[src/rtl/cc_lane_speed_ticker.sv]
// ---------------------------------------------------------------------------
// cc_lane_speed_ticker
//
// Multi-lane, level-dependent speed tick generator. Each object lane has its
// own free-running prescaler. A lane emits a one-cycle tick each time its
// counter wraps from its terminal count back to zero. The terminal count
// shrinks as the level rises and as the lane index rises, so higher levels and
// higher lanes move faster:
//   shift(L) = min(L-1, MAX_SHIFT)
//   TC[i]    = 2^(DATAWIDTH - shift(L) - i) - 1
//
// Ports
//   CLOCK_50        in   1           system clock, rising edge
//   RESET_InLow     in   1           asynchronous reset, active-low
//   enable_In       in   1           1 = counters run, 0 = hold (phase kept)
//   clear_In        in   1           synchronous restart of every lane counter
//   numLevel_In     in   3           current level code (valid 1..NUM_LEVELS)
//   tick_OutBUS     out  NUM_LANES   per-lane one-cycle tick, registered
//   levelValid_Out  out  1           registered "input level is in range"
//   count0_OutBUS   out  DATAWIDTH   lane 0 counter value, for observability
//
// Per-lane update priority, each clock:
//   1. clear or level change        -> cnt = 0, tick = 0
//   2. latched level out of range   -> cnt = 0, tick = 0
//   3. not enabled                  -> cnt holds, tick = 0
//   4. cnt == TC[i]                 -> cnt = 0, tick = 1
//   5. otherwise                    -> cnt = cnt + 1, tick = 0
// ---------------------------------------------------------------------------
module cc_lane_speed_ticker #(
    parameter int DATAWIDTH  = 25,
    parameter int NUM_LANES  = 4,
    parameter int NUM_LEVELS = 4,
    parameter int MAX_SHIFT  = 2
) (
    input  logic                 CLOCK_50,
    input  logic                 RESET_InLow,
    input  logic                 enable_In,
    input  logic                 clear_In,
    input  logic [2:0]           numLevel_In,
    output logic [NUM_LANES-1:0] tick_OutBUS,
    output logic                 levelValid_Out,
    output logic [DATAWIDTH-1:0] count0_OutBUS
);

    localparam logic [2:0]           MAX_LEVEL_W = 3'(NUM_LEVELS);
    localparam logic [2:0]           MAX_SHIFT_W = 3'(MAX_SHIFT);
    localparam logic [DATAWIDTH-1:0] ALL_ONES    = {DATAWIDTH{1'b1}};

    logic [2:0]           r_level_q;
    logic                 r_level_valid;
    logic [NUM_LANES-1:0] r_tick;
    logic [DATAWIDTH-1:0] r_cnt [NUM_LANES];

    logic                 w_chg;
    logic                 w_latched_ok;
    logic                 w_input_ok;
    logic [2:0]           w_level_m1;
    logic [2:0]           w_shift;
    logic [DATAWIDTH-1:0] w_tc [NUM_LANES];

    assign w_chg        = (numLevel_In != r_level_q);
    assign w_latched_ok = (r_level_q != 3'd0) && (r_level_q <= MAX_LEVEL_W);
    assign w_input_ok   = (numLevel_In != 3'd0) && (numLevel_In <= MAX_LEVEL_W);
    assign w_level_m1   = r_level_q - 3'd1;

    // Level 0 wraps w_level_m1 to 7 and gets capped; the value is irrelevant
    // because an invalid latched level forces every counter to zero anyway.
    always_comb begin
        w_shift = w_level_m1;
        if (w_level_m1 > MAX_SHIFT_W) begin
            w_shift = MAX_SHIFT_W;
        end
    end

    // 2^(DATAWIDTH-k)-1 is just the all-ones word shifted right by k, which
    // keeps the unused MSBs of the terminal count at zero.
    always_comb begin
        for (int i = 0; i < NUM_LANES; i++) begin
            w_tc[i] = ALL_ONES >> (int'(w_shift) + i);
        end
    end

    always_ff @(posedge CLOCK_50 or negedge RESET_InLow) begin
        if (!RESET_InLow) begin
            r_level_q     <= 3'd0;
            r_level_valid <= 1'b0;
            r_tick        <= '0;
            for (int i = 0; i < NUM_LANES; i++) begin
                r_cnt[i] <= '0;
            end
        end else begin
            r_level_q     <= numLevel_In;
            r_level_valid <= w_input_ok;
            for (int i = 0; i < NUM_LANES; i++) begin
                if (clear_In || w_chg || !w_latched_ok) begin
                    r_cnt[i]  <= '0;
                    r_tick[i] <= 1'b0;
                end else if (!enable_In) begin
                    r_tick[i] <= 1'b0;
                end else if (r_cnt[i] == w_tc[i]) begin
                    r_cnt[i]  <= '0;
                    r_tick[i] <= 1'b1;
                end else begin
                    r_cnt[i]  <= r_cnt[i] + 1'b1;
                    r_tick[i] <= 1'b0;
                end
            end
        end
    end

    assign tick_OutBUS    = r_tick;
    assign levelValid_Out = r_level_valid;
    assign count0_OutBUS  = r_cnt[0];

endmodule

[config.mk]
export PLATFORM = asap7
export DESIGN_NAME = cc_lane_speed_ticker
export DESIGN_NICKNAME = d
export VERILOG_FILES = /design/src/rtl/cc_lane_speed_ticker.sv
export SDC_FILE = /design/constraint.sdc
export NUM_CORES = 1
export LEC_CHECK = 0
export ABC_CLOCK_PERIOD_IN_PS = 390
export BUFFER_PORTS_ARGS = -buffer_cell BUFx2_ASAP7_75t_R
export CAP_MARGIN = 30
export CELL_PAD_IN_SITES_DETAIL_PLACEMENT = 1
export CELL_PAD_IN_SITES_GLOBAL_PLACEMENT = 1
export CORE_MARGIN = 1.2
export CORE_UTILIZATION = 25
export CORNER = TC
export CTS_CLUSTER_SIZE = 12
export DETAILED_ROUTE_END_ITERATION = 6
export PLACE_DENSITY_LB_ADDON = 0.1
export REMOVE_ABC_BUFFERS = 1
export SETUP_SLACK_MARGIN = 2.0
export SYNTH_ARGS = -nofsm -noshare
export SYNTH_HDL_FRONTEND = slang
export SYNTH_SLANG_ARGS = --single-unit
[constraint.sdc]
# times in ps, capacitances in fF
create_clock -name CLOCK_50 -period 390 [get_ports CLOCK_50]
set_input_delay 78 -clock CLOCK_50 [delete_from_list [all_inputs] [get_ports CLOCK_50]]
set_output_delay 78 -clock CLOCK_50 [all_outputs]
set_load 2 [all_outputs]
==> metrics.cfg, run 1 <==
[run_status]
status=finished, final reports clean

[floorplan]
die-area_sq_um=437.2
core_area_sq_um=339.1
initial_utilization=0.2526
num_io_pins=37
rows=68
fp.dieH_microns=20.91
die_x_microns=20.91

[power]
power_uw=395.5
p_leak_uw=0.06822
p_per_area_nw_per_um2=4085
max-vdd-ir-drop_v=0.001756

[clock_network]
cts-root-buf=BUFx4
cts_tree=built
cts_inserted_buffers=9
cts_setup_buffers=0
cts_hold_buf=0
clock_latency_ps=70
cts_resized=0
h-tree-depth=3
path_clk_slew_ps=30
ctsLongestPathBuffers=2
clkSinkCount=108

[route]
wl_per_cell_microns=2.108
vias=5533
firstDrtPassIters=4
drt-initial-drc-count=127
drc=0
drtAntennaViolNets=0
wl_microns=1779
via_per_inst=6.556

[placed_design]
hpwl_microns=1239
finalWeightedCongestion=0.5248
dpl.cell_count=829
port_buffers=36
pre_cts_slack_ps=32.92

[logic_synthesis]
synth-seq-cells=108
syn_inst=580
yosysSeqAreaShare=0.4780
synthesis.area_sq_um=85.66
ys_async_sr_fraction=1.000
yosysWarnings=1
synth_area_per_cell_sq_um=0.1477
ys.flop_type=DFFASRHQNx1
synthDistinctLibCells=29

[final_layout]
post_layout_nonfiller_instances=844
area_delta_synth_final_pct=13.04
antenna_cells=0
nets=711
drive_above_1_share=0.2839
final_cell_mix=DFFASRHQNx1 (108), TIEHIx1 (108), AND3x1 (52), OR3x1 (51), INVx1 (45)

[worst_setup_path]
critPathTopFamily=simple AND/OR/NAND/NOR gates
critPathSlowestCell=DFFASRHQNx1
crit_type=flip-flop to flip-flop
critical_path_buf_inv_count=0
rr_startpoint=r_cnt[30]$_DFFE_PN0P_
worst_path_largest_cell_delay_ps=78
endpoint_kind=flip-flop
cp_cell_sequence=OR5x1 > OR4x1 > OR5x1 > OR4x1 > XOR2x2 > AND2x2
r2r_slack_ps=29
worstRegToRegCells=6
arrival_ps=413
crit_fanout=4
rr_endpoint=r_cnt[45]$_DFFE_PN0P_
start_kind=flip-flop
worstPathRequired_ps=442

[global_routing]
grt_max_degree=50
grt_pass1_vias=5334
grt.overflow.total=0
grt_pass1_wl_microns=2804
gr-usage-all-layers=0.05023

[sta]
setup_viol=0
rsz0062_at_grt=false
tightest_slew_ps=168.0
min_period_over_period=0.9246
finalMaxSlewViolations=0
hold_viol_final=0
clock.fmax_mhz=2773
fin_skew_ps=5.930
worst_slack_ps=29.40
min_period_ps=360.6
tns_ps=0
timing.hold.ws_ps=10.07
slew_headroom=0.4749

[worst_hold_path]
hold_class=input pin to flip-flop
min_from=numLevel_In[0]
min_to=r_level_q[0]$_DFF_PN0_
holdPathStages=1

[flow_run]
max-cap-violations=0

[cells in the mapped netlist, types with 21 or more instances]
cell type | count | area, sq um
DFFASRHQNx1 | 108 | 40.94
AND3x1 | 52 | 4.549
OR3x1 | 51 | 4.461
INVx1 | 45 | 1.968
AND2x2 | 44 | 3.849
BUFx2 | 43 | 3.135
NAND2x1 | 43 | 3.762
OR4x1 | 33 | 3.368
OR2x2 | 26 | 2.274
XNOR2x2 | 26 | 4.170
XOR2x2 | 24 | 3.849
OR5x1 | 21 | 2.449
[worst reg2reg max path: cells and delay by family, from the launching register on]
kind                      cells  stage delay [ps]
xor gates and xnor gates      1               36
DFF                           1               78
and+or+nand+nor               5              230
[cells by family (layout without fill, tap and decap cells)]
logic type      Yosys count  after routing  share of synthesized area
simple gates            290            290                     0.3122
flops                   108            108                     0.4780
buf+inv                  91            112                    0.06230
xor+xnor                 50             50                    0.09362
compound gates           40             40                    0.05345
other cells               1            108                  0.0005106
[area by class of cell]
cell class	count	area, sq um
sequential	108	40.94
clock inverter	3	0.2333
multi-input combinational	380	39.34
timing repair buffer	51	4.126
tap	136	3.966
clock buffer	12	1.473
inverter	46	2.027
fill	1756	242.2
tie	108	4.724
[how the worst max path moves through the flow]
stage | cells past startpoint | to | startpoint | slack, ps
after floorplan | 6 | r_cnt[47]$_DFFE_PN0P_ | numLevel_In[0] | -142
after global placement | 7 | count0_OutBUS[15]$_DFFE_PN0P_ | enable_In | 33
after CTS | 6 | count0_OutBUS[15]$_DFFE_PN0P_ | count0_OutBUS[3]$_DFFE_PN0P_ | 29
final | 6 | r_cnt[45]$_DFFE_PN0P_ | r_cnt[30]$_DFFE_PN0P_ | 29
after global routing | 6 | count0_OutBUS[15]$_DFFE_PN0P_ | count0_OutBUS[3]$_DFFE_PN0P_ | 23
after detailed placement | 7 | count0_OutBUS[15]$_DFFE_PN0P_ | enable_In | 33
[report_power, final]
group          switching [uW]  total (uW)  internal, uW  leakage [uW]
combinational            24.7        33.0          8.28        0.0508
sequential               1.17         179           178        0.0153
clock                     110         183          73.1       0.00211
total                     136         395           259        0.0682
[stage by stage]
step                cell area (sq um)  utilization
CTS                             96.83       0.2856
detailed placement              95.12       0.2805
global placement                95.12       0.2805
global route                    96.83       0.2856
floorplan                       87.03            -
finish                          96.83       0.2856
[metal layers]
metal	up-vias	GRT usage	part of all wire	wire length (microns)
M1	2089	-	-	-
M2	3285	0.1167	0.44	791
M3	123	0.1026	0.50	890
M4	36	0.01288	0.035	62
M5	0	0.01220	0.020	35
M6	0	0	0	0
M7	-	0	0	0
[registers in the layout, indices dropped and copies added (netlist names)]
name,count
count0_OutBUS,25
r_cnt,75
levelValid_Out,1
r_level_q,3
tick_OutBUS,4
No activity file was read; power rests on OpenSTA's default activity.
==> inputs of run 2 (changes only) <==
ABC_CLOCK_PERIOD_IN_PS = 449   (was 390)
BUFFER_PORTS_ARGS = -buffer_cell BUFx3_ASAP7_75t_R   (was -buffer_cell BUFx2_ASAP7_75t_R)
clock period = 449 ps   (was 390 ps; I/O delays follow)
==> metrics.cfg, run 2 (same netlist as run 1, synthesis figures left out) <==
[clock_network]
path_clk_slew_ps=31  ; was 30 ps
cts_resized=0  ; unchanged
cts-root-buf=BUFx4  ; unchanged
clock_latency_ps=70  ; about the same
cts_hold_buf=0  ; unchanged
cts_inserted_buffers=9  ; unchanged
ctsLongestPathBuffers=2  ; unchanged
clkSinkCount=108  ; unchanged
cts_setup_buffers=0  ; unchanged
h-tree-depth=3  ; unchanged
cts_tree=built  ; unchanged

[worst_setup_path]
rr_startpoint=r_cnt[30]$_DFFE_PN0P_  ; unchanged
critPathTopFamily=simple AND/OR/NAND/NOR gates  ; unchanged
start_kind=flip-flop  ; unchanged
r2r_slack_ps=80  ; was 29 ps
cp_cell_sequence=OR5x1 > OR4x1 > OR5x1 > OR4x1 > XOR2x2 > AND2x2  ; unchanged
worst_path_largest_cell_delay_ps=78  ; about the same
worstPathRequired_ps=503  ; was 442 ps
endpoint_kind=flip-flop  ; unchanged
crit_type=flip-flop to flip-flop  ; unchanged
critPathSlowestCell=DFFASRHQNx1  ; unchanged
crit_fanout=7  ; was 4
worstRegToRegCells=6  ; unchanged
critical_path_buf_inv_count=0  ; unchanged
arrival_ps=423  ; was 413 ps
rr_endpoint=r_cnt[45]$_DFFE_PN0P_  ; unchanged

[power]
p_clk_frac=0.460  ; was 0.463
power_switching_share=0.3519  ; was 0.3438
net-switching-power_uw=119.9  ; was 136.0 uW
max-vdd-ir-drop_v=0.001400  ; was 0.001756 V
intPower_uw=220.7  ; was 259.5 uW
power_frac_comb=0.083  ; about the same
p_per_area_nw_per_um2=3518  ; was 4085 nW/um^2
power_frac_seq=0.457  ; was 0.453
p_leak_uw=0.06929  ; was 0.06822 uW

[worst_hold_path]
min_to=r_level_q[0]$_DFF_PN0_  ; unchanged
holdPathStages=1  ; unchanged
min_from=numLevel_In[0]  ; unchanged
hold_class=input pin to flip-flop  ; unchanged

[final_layout]
nFillCells=1760  ; was 1756
largest_reg_flops=75  ; unchanged
antenna_cells=0  ; unchanged
area_delta_synth_final_pct=13.04  ; unchanged
postLayoutCoreUtil=0.2856  ; unchanged
drive_above_1_share=0.2788  ; was 0.2839
top_register=r_cnt  ; unchanged
regArea_sq_um=40.94  ; unchanged
nets=705  ; was 711
final_cell_area_sq_um=96.83  ; unchanged
multi_input_area_sq_um=39.34  ; unchanged
final_cell_mix=DFFASRHQNx1 (108), TIEHIx1 (108), AND3x1 (52), OR3x1 (51), INVx1 (45)  ; unchanged

[route]
drt-initial-drc-count=120  ; was 127
firstDrtPassIters=2  ; was 4
wl_per_cell_microns=2.048  ; was 2.108 microns
drc=0  ; unchanged
via_per_inst=6.514  ; was 6.556
vias=5465  ; was 5533
wl_microns=1718  ; was 1779 microns
drtAntennaViolNets=0  ; unchanged

[floorplan]
initial_utilization=0.2526  ; unchanged
fp.dieH_microns=20.91  ; unchanged
rows=68  ; unchanged
die-area_sq_um=437.2  ; unchanged
num_io_pins=37  ; unchanged
core_area_sq_um=339.1  ; unchanged
die_x_microns=20.91  ; unchanged

[sta]
setup_viol=0  ; unchanged
fin_skew_ps=5.963  ; was 5.930 ps
min_period_ps=368.6  ; was 360.6 ps
clock.fmax_mhz=2713  ; was 2773 MHz
finalMaxSlewViolations=0  ; unchanged
min_period_over_period=0.8210  ; was 0.9246
tightest_slew_ps=121.8  ; was 168.0 ps
rsz0062_at_grt=false  ; unchanged
hold_viol_final=0  ; unchanged
slew_headroom=0.6194  ; was 0.4749
timing.hold.ws_ps=19.00  ; was 10.07 ps

[flow_run]
max-cap-violations=0  ; unchanged

[global_routing]
grt_pass1_wl_microns=2747  ; was 2804 microns
gr-usage-all-layers=0.04915  ; was 0.05023
grt_pass1_vias=5227  ; was 5334
grt_max_degree=78  ; was 50
grt.overflow.total=0  ; unchanged

[placed_design]
finalWeightedCongestion=0.5149  ; was 0.5248
placed_area_sq_um=95.16  ; was 95.12 sq um
hpwl_microns=1182  ; was 1239 microns
port_buffers=36  ; unchanged

[run_status]
status=finished, final reports clean  ; unchanged

-- run 2: changes by cell type in the layout (fill, tap and decap cells not counted) --
| cell | delta |
|---|---|
| INVx3 | -1 |
| BUFx3 | +29 |
| BUFx6f | -1 |
| INVx4 | +1 |
| BUFx2 | -33 |
-- run 2: worst register-to-register path: stages, from the launching register on --
cell and delay (ps):
DFFASRHQNx1 78, OR5x1 55, OR4x1 58, OR5x1 65, OR4x1 44, XOR2x2 34
AND2x2 19
-- run 2: worst max path at each step --
stage	cells past startpoint	startpoint	endpoint
floorplan	6	numLevel_In[0]	r_cnt[47]$_DFFE_PN0P_
global placement	8	enable_In	r_cnt[64]$_DFFE_PN0P_
detailed placement	8	enable_In	r_cnt[64]$_DFFE_PN0P_
CTS	6	r_cnt[30]$_DFFE_PN0P_	r_cnt[45]$_DFFE_PN0P_
global route	6	r_cnt[30]$_DFFE_PN0P_	r_cnt[45]$_DFFE_PN0P_
finish	6	r_cnt[30]$_DFFE_PN0P_	r_cnt[45]$_DFFE_PN0P_
-- run 2: layout make-up --
cell class / instances / area share
flip-flops and latches: 108 / 0.4228
multi-input cells: 380 / 0.4063
tie cells: 108 / 0.04879
repair buffers: 45 / 0.04307
well taps: 136 / 0.04096
inverters: 46 / 0.02093
clock buffers: 13 / 0.01461
clock inverters: 3 / 0.002560
-- run 2: routing by layer --
| metal | vias up | routed length (microns) | GRT usage |
|---|---|---|---|
| M7 | - | 0 | 0 |
| M6 | 0 | 0 | 0 |
| M5 | 0 | 36 | 0.01452 |
| M4 | 39 | 56 | 0.01075 |
| M3 | 132 | 865 | 0.1008 |
| M2 | 3216 | 759 | 0.1130 |
| M1 | 2078 | - | - |
-- run 2: stage by stage --
| stage | power, uW | TNS (ps) | cells | setup slack, ps |
|---|---|---|---|---|
| after floorplan | 177.5 | -4851 | 642 | -95.03 |
| after global placement | 189.9 | 0 | 823 | 63.55 |
| after detailed placement | 190.0 | 0 | 823 | 61.30 |
| after CTS | 348.5 | 0 | 839 | 77.45 |
| after global routing | 358.9 | 0 | 839 | 71.32 |
| final | 340.6 | 0 | 839 | 80.36 |
-- run 2: power by group through the flow --
stage / Clock, uW / Combinational, uW / Sequential [uW]
final: 157 / 28.4 / 156
after detailed placement: 0 / 28.6 / 161
after global routing: 172 / 31.0 / 156
after floorplan: 0 / 16.2 / 161
after global placement: 0 / 28.5 / 161
after CTS: 164 / 28.7 / 156
